$ cat src/rtl/imm_encoder_pkg.sv
// Shared definitions for the immediate encoder.
// Holds the FSM state enumeration, the rotation field width, the imm8
// field width and the last rotation value tried before giving up.
package imm_encoder_pkg;

   localparam int ROT_W   = 4;
   localparam int IMM8_W  = 8;
   localparam int IMM12_W = ROT_W + IMM8_W;

   // Last rotation index tried before the value is declared non-encodable.
   localparam logic [ROT_W-1:0] ROT_MAX = 4'd15;

   typedef enum logic [1:0] {
      IDLE   = 2'd0,
      SEARCH = 2'd1,
      DONE   = 2'd2
   } state_t;

endpackage

$ cat src/rtl/imm_encoder_rol32.sv
// 32-bit rotate-left by a variable amount (purely combinational).
// Ports:
//   data   [31:0] in  : word to rotate
//   amount [4:0]  in  : rotate-left distance in bits
//   result [31:0] out : data rotated left by amount, no bits lost
module rol32 (
   input  logic [31:0] data,
   input  logic [4:0]  amount,
   output logic [31:0] result
);

   logic [63:0] doubled;

   // Shifting a doubled copy left keeps the wrapped bits in the upper half.
   assign doubled = {data, data} << amount;
   assign result  = doubled[63:32];

endmodule

$ cat src/rtl/imm_encoder.sv
// Iterative encoder for ARM-style data-processing immediates.
// A constant is encodable when some even left-rotation of it fits in 8 bits;
// the search tries one rotation per cycle, lowest first, so the smallest
// matching rotation wins.
// Ports:
//   clk          in  : clock, rising edge
//   reset        in  : synchronous active-high reset
//   start        in  : encode request, taken only in IDLE
//   value [31:0] in  : constant to encode, captured on the accepting edge
//   busy         out : high while searching
//   done         out : one-cycle completion pulse
//   valid        out : result is encodable
//   imm12 [11:0] out : {rot, imm8}; imm8 rotated right by 2*rot gives value
//   fsm_state[1:0] out : current FSM state (debug visibility)
// Handshake: start is a request with no ready; it is accepted only on an edge
// where the FSM is in IDLE and ignored otherwise. done pulses once per accepted
// request; imm12/valid stay stable from that pulse until the next accepted start.
module imm_encoder
   import imm_encoder_pkg::*;
(
   input  logic                clk,
   input  logic                reset,
   input  logic                start,
   input  logic [31:0]         value,
   output logic                busy,
   output logic                done,
   output logic                valid,
   output logic [IMM12_W-1:0]  imm12,
   output logic [1:0]          fsm_state
);

   state_t             state;
   logic [31:0]        value_q;
   logic [ROT_W-1:0]   rot;
   logic [31:0]        cand;

   // Candidate for the current rotation index; rotate distance is 2*rot.
   rol32 u_rol32 (
      .data   (value_q),
      .amount ({rot, 1'b0}),
      .result (cand)
   );

   always_ff @(posedge clk) begin
      if (reset) begin
         state   <= IDLE;
         value_q <= '0;
         rot     <= '0;
         done    <= 1'b0;
         valid   <= 1'b0;
         imm12   <= '0;
      end else begin
         case (state)
            IDLE: begin
               done <= 1'b0;
               if (start) begin
                  value_q <= value;
                  rot     <= '0;
                  valid   <= 1'b0;
                  imm12   <= '0;
                  state   <= SEARCH;
               end
            end
            SEARCH: begin
               if (cand[31:IMM8_W] == '0) begin
                  imm12 <= {rot, cand[IMM8_W-1:0]};
                  valid <= 1'b1;
                  done  <= 1'b1;
                  state <= DONE;
               end else if (rot == ROT_MAX) begin
                  imm12 <= '0;
                  valid <= 1'b0;
                  done  <= 1'b1;
                  state <= DONE;
               end else begin
                  rot <= rot + ROT_W'(1);
               end
            end
            DONE: begin
               done  <= 1'b0;
               state <= IDLE;
            end
            default: begin
               done  <= 1'b0;
               state <= IDLE;
            end
         endcase
      end
   end

   assign busy      = (state == SEARCH);
   assign fsm_state = state;

endmodule

$ cat config.mk
export PLATFORM = asap7
export DESIGN_NAME = imm_encoder
export DESIGN_NICKNAME = d
export VERILOG_FILES = /design/src/rtl/imm_encoder_pkg.sv /design/src/rtl/imm_encoder_rol32.sv /design/src/rtl/imm_encoder.sv
export SDC_FILE = /design/constraint.sdc
export NUM_CORES = 1
export LEC_CHECK = 0
export BUFFER_PORTS_ARGS = -buffer_cell BUFx2_ASAP7_75t_R
export CORE_MARGIN = 2
export CORE_UTILIZATION = 39
export CORNER = TC
export CTS_CLUSTER_SIZE = 25
export DETAILED_ROUTE_END_ITERATION = 10
export HOLD_SLACK_MARGIN = 12.0
export SLEW_MARGIN = 15
export SYNTH_ARGS = -nofsm -noshare
export SYNTH_HDL_FRONTEND = slang
export SYNTH_SLANG_ARGS = --single-unit
$ cat constraint.sdc
# times in ps, capacitances in fF
create_clock -name clk -period 366 [get_ports clk]
set_input_delay 73.2 -clock clk [delete_from_list [all_inputs] [get_ports clk]]
set_output_delay 73.2 -clock clk [all_outputs]
set_load 1 [all_outputs]
Word-level counts from Yosys, hierarchy flattened
Cells that the tools add are included.
{"block": "classes", "add_sub_neg": 1, "reduce_logical": 9, "eq_ne": 6, "muxes": 18, "shifts": 1, "n_bitwise": 1}
{"operator": "64-bit by 5-bit left shift with 64-bit output", "n": 1}
{"operator": "12-bit 2-to-1 mux", "n": 3}
{"operator": "24-bit logical NOT", "n": 1}
{"operator": "12-bit case mux with 2 select lines", "n": 1}
{"operator": "4-bit 2-to-1 mux", "n": 3}
{"operator": "4-bit case mux with 2 select lines", "n": 1}
{"operator": "2-bit 2-to-1 mux", "n": 3}
{"operator": "2-bit != test (second input constant)", "n": 3}
{"operator": "1-bit 2-to-1 mux", "n": 5}
{"operator": "4-bit by 1-bit adder with 4-bit output (second input constant)", "n": 1}
{"operator": "4-bit == test (second input constant)", "n": 1}
{"operator": "2-bit case mux with 2 select lines", "n": 1}
{"operator": "2-bit AND reduction", "n": 2}
{"operator": "4-bit AND reduction", "n": 1}
{"operator": "2-bit nonzero test", "n": 2}
{"operator": "3-bit by 1-bit != test with 1-bit output (second input constant)", "n": 1}
{"operator": "3-bit AND reduction", "n": 1}
{"operator": "2-bit by 1-bit == test with 1-bit output (second input constant)", "n": 1}
{"operator": "2-bit logical NOT", "n": 1}
{"operator": "1-bit case mux with 2 select lines", "n": 1}
{"operator": "2-bit OR reduction", "n": 1}
{"operator": "1-bit inverter", "n": 1}
{"block": "word_totals", "out_inout_bits": 17, "input_bits": 35, "regBits": 52, "wordCells": 42}

Longest topological paths before layout
Gate-level depths: netlist of run 1.
{"block": "logic_depth", "depth_word": 4, "mapped_depth": 11, "ltp_nobuf": 8}

Hierarchy
A second synthesis of run 1 with hierarchy kept.
{"block": "unflattened", "hier_cells": 589, "area_unflattened_um2": 71.340}
{"module": "rol32", "n_inst": 1, "seq_area_each_um2": 0.000, "area_per_inst_um2": 38.637, "cells_each": 330}
{"module": "imm_encoder", "n_inst": 1, "seq_area_each_um2": 15.163, "area_per_inst_um2": 32.703, "cells_each": 259}

Worst setup path after synthesis of run 1
No wires, ideal clock.
{"block": "synth_path", "path_kind": "register to register", "startpoint": "register rot[1]", "endpoint": "register imm12[1]", "path_slack_ps": -36.5, "t_required_ps": 344.7, "path_stages_with_launch": 11, "arrival_ps": 381.1, "path_buffers": 3, "setup_ps": 21.3, "period_less_slack_ps": 402.5, "path_cell_list": "DFFHQNx1 -> BUFx12f -> BUFx6f -> OA211x2 -> OR4x1 -> OA21x2 -> OR5x1 -> AO21x2 -> BUFx6f -> AO32x1 -> AOI211x1"}
{"block": "synth_via", "elab_chain_cells": 4, "elab_cells_between_ends": 7, "cone_classes": "eq/ne (2); shift (1); mux (2); reduce/logical (2)"}
{"item": "start: declaration", "line_no": "imm_encoder.sv:34", "text": "logic [ROT_W-1:0] rot;"}
{"item": "start signal: assignment", "line_no": "imm_encoder.sv:76", "text": "rot <= rot + ROT_W'(1);"}
{"item": "64-bit by 5-bit left shift with 64-bit output", "line_no": "imm_encoder_rol32.sv:15", "text": "assign doubled = {data, data} << amount;"}
{"item": "24-bit logical NOT", "line_no": "imm_encoder.sv:65", "text": "if (cand[31:IMM8_W] == '0) begin"}
{"item": "3-bit by 1-bit != test with 1-bit output (no line) / 12-bit 2-to-1 mux (equally long branches)"}
{"item": "3-bit AND reduction (no line) / 12-bit case mux with 2 select lines (equally long branches)"}
{"item": "end signal: assignment", "line_no": "imm_encoder.sv:66", "text": "imm12 <= {rot, cand[IMM8_W-1:0]};"}
{"item": "end: declaration", "line_no": "imm_encoder.sv:28", "text": "output logic [IMM12_W-1:0] imm12,"}
Parallel ways exist; a longest one is shown, timed or not.
A chain may end at the register's enable or synchronous reset.

Final worst setup path of run 1
{"block": "layout_path", "startpoint": "register rot[1]", "endpoint": "register imm12[0]"}
The elaborated chain is that of the path after synthesis.

==> results of run 1 <==
==> what timing repair did <==
action	CTS	global route
resized for setup	20	0
pin swaps	11	7
setup endpoints to repair	20	20
cloned	7	0
setup buffers	5	0
==> kinds of logic (layout without fill, tap and decap cells) <==
family / after synthesis / in the layout / share of synthesized area
AO/OA/AOI/OAI: 193 / 194 / 0.373
buffers and inverters: 97 / 178 / 0.105
flip-flops: 52 / 52 / 0.251
AND/OR/NAND/NOR: 183 / 183 / 0.272
==> flip-flops by register name, indices dropped and copies added (netlist names) <==
| name | count |
|---|---|
| done | 1 |
| fsm_state | 2 |
| imm12 | 12 |
| rot | 4 |
| valid | 1 |
| value_q | 32 |
==> metal layers <==
metal / global-route usage / vias to the layer above / part of all wire / routed length [um]
M1: - / 2067 / - / -
M2: 0.149 / 2861 / 0.38 / 596
M3: 0.150 / 262 / 0.51 / 799
M4: 0.0198 / 37 / 0.081 / 127
M5: 0.0173 / 2 / 0.031 / 49
M6: 0 / 2 / 0 / 0
M7: 0 / - / 0 / 0
==> where the power goes <==
part	internal [W]	switching, W	total, W
sequential	0.000189	0.0000125	0.000201
combinational	0.000141	0.000112	0.000253
clock	0.0000596	0.0000560	0.000116
total	0.000390	0.000181	0.000570
==> metrics by stage <==
stage                     power (W)  setup slack, ps  instances   util
after floorplan            0.000404            -33.6        525      -
after global placement     0.000451            -52.6        677  0.455
after detailed placement   0.000452            -57.3        677  0.455
after CTS                  0.000571            -49.2        697  0.475
after global routing       0.000589            -62.3        697  0.475
final                      0.000570            -55.6        697  0.475
==> final cells by class <==
cell class	count	area, um^2	share of cell area
inverter	54	2.39	0.0335
tap	90	2.62	0.0367
multi-input combinational	377	39.1	0.548
clock buffer	8	1.14	0.0159
sequential	52	15.2	0.213
timing repair buffer	116	10.9	0.153
==> cell usage in the layout, fill, tap and decap left out, types with 2 or more instances in the layout <==
master,n
OA211x2,86
OA21x2,31
AO32x1,10
OR5x1,3
BUFx2,52
INVx1,53
NAND2x1,39
BUFx12f,2
AND2x2,31
AO21x2,2
AOI21x1,3
AOI22x1,6
OR2x2,42
OR4x1,15
BUFx4,6
AO21x1,29
OR3x1,21
DFFHQNx1,51
OA33x2,7
NOR2x1,11
AND3x1,17
AO22x1,2
BUFx3,42
AOI211x1,11
OAI21x1,3
BUFx6f,20
==> worst paths after layout <==
kind,startpoint,to,slack (ps),cells past startpoint
hold / removal,reset,done,37,2
setup reg to reg,rot[1],imm12[0],-56,10
hold reg to reg,imm12[9],imm12[9],61,1
setup / recovery,rot[1],imm12[0],-56,10
==> summary.md, run 1 <==
| Metric | Value |
|---|---|
| Result of the run | complete, but fails checks |
| Violated checks | setup timing |
| Max-slew violation count | 0 |
| Leakage dissipation | 72.8 nW |
| Leading area contributor after synthesis | DFFHQNx1 |
| Number of instances in the synthesized netlist | 525 |
| Critical-path cell with the highest stage delay | DFFHQNx3 |
| Starting density of the core | 0.402 |
| Synthesis-stage register bit count | 52 |
| Crit-path cells | BUFx6f > BUFx6f > OA211x2 > OR4x1 > AO22x1 > OR4x1 > AO211x2 > AO21x1 > BUFx6f > AOI211x1 |
| NumNets Final | 641 |
| First-pass GRT wire length | 2440 um |
| Number of port buffers | 51 |
| Share of the synthesized area in the top cell type | 0.251 |
| Maximum number of buffers from clock root to sink | 2 |
| Worst EP arrival | 469 ps |
| Slew at the pin closest to its max-slew limit | 94.3 ps |
| Diode count | 0 |
| Detailed placer's ending HPWL | 1200 um |
| Buffers & Inverters on Critical Path | 3 |
| Die ar. | 271 um^2 |
| Global routing usage summed across all routing layers | 0.0699 |
| Kind of end point of the critical path | flip-flop |
| Clock H-tree levels | 2 |
| Routed vias | 5231 |
| Number of inserted filler cells in the final layout | 854 |
| Die Span X | 16.4 um |
| Maximum capacitance violations | 0 |
| Vias in the first global route | 4810 |
| Yosys synthesis warning count | 1 |
| Drt drc | 0 |
| Clock slew at the register clock pins of the worst setup and hold paths | 30 ps |
| TritonCTS Sinks | 52 |
| Setup WS post-layout | -55.6 ps |
| Post-place instance area | 68.4 um^2 |
| Worst Hold Margin | 36.9 ps |
| Global route total overflow | 0 |
| Fmax | 2370 MHz |
| Biggest area contributors in the synthesized netlist | DFFHQNx1 25%, OA211x2 17%, OR2x2 6.1%, NAND2x1 5.8%, OA21x2 5.2% |
| Maximum number of pins on one net before global-route repair | 36 |
| Average routed wire per standard cell | 2.26 um |
| Area grow syn2layout | 18.1% |
| Root buffer cell | BUFx4 |
| TritonCTS clock tree | done |
| Setup tns final | -1010 ps |
| Largest stage delay on the critical path | 82 ps |
| Required arrival time at the worst endpoint | 414 ps |
| Starting DRC count in detailed routing | 215 |
| Final instance area | 71.4 um^2 |
| Number of buffers created by CTS | 5 |
| Most instantiated flip-flop cell in the synthesis netlist | DFFHQNx1 |
| Ratio of total power to cell area | 7990 nW/um^2 |
| Number of vias per cell | 7.51 |
| Placement Rows | 45 |
| Unrepaired setup endpoints after global routing | true |
| Cell type with the highest occurrence count on the critical path | BUFx6f |
| Number of endpoints failing setup at the final stage | 20 |
| Relative slew slack | 0.705 |
| Startpoint type of the worst setup path | flip-flop |
| Clock insertion delay at the later pin of the skew report | 62 ps |
| Height of the chip | 16.4 um |
| Avg Inst Size Synth | 0.115 um^2 |
| Final clock skew | 3.89 ps |
| Cts hold-fix bufs | 0 |
| Detailed Route WL | 1570 um |
| Mapped Area | 60.4 um^2 |
| Number of nets produced by synthesis | 560 |
| Worst Path Max Fanout | 22 |
| Min Tclk post-route | 422 ps |
| Core region area | 150 um^2 |
| Setup CP Type | flip-flop to flip-flop |
| Distinct cell type count after synthesis | 32 |
| I/O Pins | 52 |
| Final ANT Viol Nets | 0 |
| Leading cell type by number of instances after synthesis | OA211x2 |
| Hold Fails Final Rpt | 0 |
| Last weighted congestion value of the routability-driven placer | 0.636 |
| Peak supply drop | 2.58 mV |
| Fraction of final layout cells sized beyond drive strength 1 | 0.542 |
| Proportion of synthesized chip area in sequential cells | 0.251 |
| Length of the first detailed-routing pass in iterations | 4 |
| Crit path max-delay family | compound AO/OA/AOI/OAI gates |
| Final Cycle Share | 1.15 |
| FFs w/ async S/R, synth | 0 |
| Class of the most critical hold timing path | input pin to flip-flop |
| Top cells by count, synth | 86 x OA211x2, 53 x INVx1, 52 x DFFHQNx1 |
No activity file was read; power rests on OpenSTA's default activity.
==> run 2, diff against run 1 <==
--- a/config.mk
+++ b/config.mk
@@ -11,6 +11,7 @@
 export CORNER = TC
 export CTS_CLUSTER_SIZE = 25
 export DETAILED_ROUTE_END_ITERATION = 10
+export GPL_TIMING_DRIVEN = 0
 export HOLD_SLACK_MARGIN = 12.0
 export SLEW_MARGIN = 15
 export SYNTH_ARGS = -nofsm -noshare
==> summary.md, run 2 (synthesis gave the netlist of run 1 again) <==
| Metric | Value |
|---|---|
| Cts hold-fix bufs | 0 (unchanged) |
| Average routed wire per standard cell | 2.56 um (+14%) |
| Number of buffers created by CTS | 5 (unchanged) |
| Fraction of final layout cells sized beyond drive strength 1 | 0.538 (-0.00355) |
| Final instance area | 69.5 um^2 (-2.6%) |
| Detailed Route WL | 1760 um (+12%) |
| Starting density of the core | 0.402 (unchanged) |
| Sequential cell area | 15.2 um^2 (unchanged) |
| Crit-path cells | BUFx6f > BUFx4f > OA211x2 > OR4x1 > AO22x1 > OR4x1 > AO21x2 > BUFx6f > AO32x1 > AOI211x1 |
| Most frequent cells in the layout | 86 x OA211x2, 80 x BUFx2, 53 x INVx1 |
| Number of flip-flops under the largest register name | 32 (unchanged) |
| TritonCTS clock tree | done |
| Height of the chip | 16.4 um (unchanged) |
| Maximum number of pins on one net before global-route repair | 16 (-56%) |
| Kind of end point of the critical path | flip-flop |
| Fmax | 2370 MHz (about the same) |
| Diode count | 0 (unchanged) |
| Vias in the first global route | 4895 (+1.8%) |
| Footprint of the multi-input gates | 39.1 um^2 (-0.11%) |
| Startpoint type of the worst setup path | flip-flop |
| Crit path max-delay family | compound AO/OA/AOI/OAI gates |
| Setup CP Type | flip-flop to flip-flop |
| Global route total overflow | 0 (unchanged) |
| Placement Rows | 45 (unchanged) |
| Detailed placer's ending HPWL | 1350 um (+13%) |
| Number of vias per cell | 7.80 (+4.0%) |
| Number of inserted filler cells in the final layout | 821 (-3.9%) |
| Cell depth of the worst hold path | 3 (+1) |
| Hold Fails Final Rpt | 0 (unchanged) |
| Post-place instance area | 66.9 um^2 (-2.2%) |
| Clock slew at the register clock pins of the worst setup and hold paths | 30 ps (about the same) |
| Final Cycle Share | 1.15 (about the same) |
| Maximum number of buffers from clock root to sink | 2 (unchanged) |
| Final clock skew | 3.28 ps (-0.611 ps) |
| Setup WS post-layout | -55.9 ps (-0.222 ps) |
| Required arrival time at the worst endpoint | 414 ps (about the same) |
| Starting DRC count in detailed routing | 132 (-39%) |
| Most common library cell in the layout ignoring fill and taps | OA211x2 |
| Max-slew violation count | 0 (unchanged) |
| Last weighted congestion value of the routability-driven placer | 0.670 (+5.3%) |
| Most flops, register | value_q |
| Routed vias | 5369 (+2.6%) |
| Number of port buffers | 51 (unchanged) |
| Core utilization of the finished layout | 0.463 (-0.0125) |
| Core region area | 150 um^2 (unchanged) |
| Worst EP arrival | 470 ps (about the same) |
| Count of cells along the worst register-to-register path | 10 (unchanged) |
| Peak supply drop | 2.00 mV (-22%) |
| Root buffer cell | BUFx4 |
| Largest regs | value_q (32), imm12 (12), rot (4) |
| Unrepaired setup endpoints after global routing | true |
| Violated checks | setup timing |
| Maximum capacitance violations | 0 (unchanged) |
| Critical-path cell with the highest stage delay | DFFHQNx2 |
| Length of the first detailed-routing pass in iterations | 4 (unchanged) |
| TritonCTS Sinks | 52 (unchanged) |
| Leakage dissipation | 68.2 nW (-6.3%) |
| Slew at the pin closest to its max-slew limit | 96.6 ps (+2.29 ps) |
| Final ANT Viol Nets | 0 (unchanged) |
| Cell depth of the worst setup path | 10 (unchanged) |
| Clock insertion delay at the later pin of the skew report | 61 ps (about the same) |
| Area grow syn2layout | 15.0% |
| Worst Path Max Fanout | 10 (-55%) |
| First-pass GRT wire length | 2620 um (+7.5%) |
| Drt drc | 0 (unchanged) |
| NumNets Final | 632 (-1.4%) |
| Number of endpoints failing setup at the final stage | 20 (unchanged) |
| Result of the run | complete, but fails checks |
| Die Span X | 16.4 um (unchanged) |
| Global routing usage summed across all routing layers | 0.0775 (+0.00767) |
| Class of the most critical hold timing path | input pin to flip-flop |
| Clock H-tree levels | 2 (unchanged) |
| Die ar. | 271 um^2 (unchanged) |
| Min Tclk post-route | 422 ps (+0.222 ps) |
| Ratio of total power to cell area | 7740 nW/um^2 (-3.1%) |
| I/O Pins | 52 (unchanged) |
| Buffers & Inverters on Critical Path | 3 (unchanged) |
| Largest stage delay on the critical path | 84 ps (+2 ps) |
| Relative slew slack | 0.698 (-0.00717) |
[run 2: cell count changes in the layout (fill, tap and decap cells not counted)]
cell / delta
BUFx12f: +1
BUFx2: +28
BUFx24: -1
NAND2x1: -1
BUFx4: -1
BUFx6f: -12
DFFHQNx2: +2
INVx3: +1
DFFHQNx1: -1
AO21x2: -1
NAND2x2: +1
DFFHQNx3: -1
BUFx4f: +6
BUFx3: -30
[run 2: worst paths after layout]
kind              startpoint        to  slack (ps)
setup / recovery      rot[1]  imm12[6]         -56
hold / removal         reset  imm12[8]          38
setup reg to reg      rot[1]  imm12[6]         -56
hold reg to reg     imm12[9]  imm12[9]          62
[run 2: power by group]
part / total [W] / switching (W) / internal, W
logic: 0.000243 / 0.000111 / 0.000132
registers: 0.000203 / 0.0000146 / 0.000189
clock network: 0.0000918 / 0.0000558 / 0.0000360
[run 2: worst min-delay path, stage by stage]
cell     delay (ps)
BUFx2            15
OR2x2            21
OAI22x1           9
[run 2: per-stage QoR]
stage | setup slack, ps | hold slack [ps] | std cells | total power (W) | setup TNS, ps
final | -55.9 | 37.9 | 688 | 0.000538 | -1022
after global routing | -62.8 | 35.2 | 688 | 0.000555 | -1154
after global placement | -86.2 | 61.7 | 666 | 0.000443 | -1510
after CTS | -53.6 | 37.6 | 685 | 0.000534 | -974
after floorplan | -33.6 | 59.2 | 525 | 0.000404 | -461
after detailed placement | -85.5 | 61.8 | 666 | 0.000444 | -1477
[run 2: final cells by class]
| cell class | count | area share |
|---|---|---|
| Clock buffer | 7 | 0.0107 |
| Sequential cell | 52 | 0.218 |
| Timing Repair Buffer | 65 | 0.0732 |
| Multi-Input combinational cell | 376 | 0.562 |
| Buffer | 43 | 0.0623 |
| Clock inverter | 1 | 0.00105 |
| Inverter | 54 | 0.0344 |
| Tap cell | 90 | 0.0377 |
[run 2: routing by layer]
metal / vias up / global-route usage / wire (um)
M7: - / 0 / 0
M6: 0 / 0 / 2
M5: 4 / 0.0183 / 56
M4: 57 / 0.0227 / 211
M3: 402 / 0.165 / 877
M2: 2859 / 0.167 / 618
M1: 2047 / - / -
[run 2: timing repair]
item	4_1_cts	5_1_grt
pin swaps	5	6
resized for setup	9	9
setup buffers	8	1
cloned	3	2
endpoints found under the setup margin	20	20
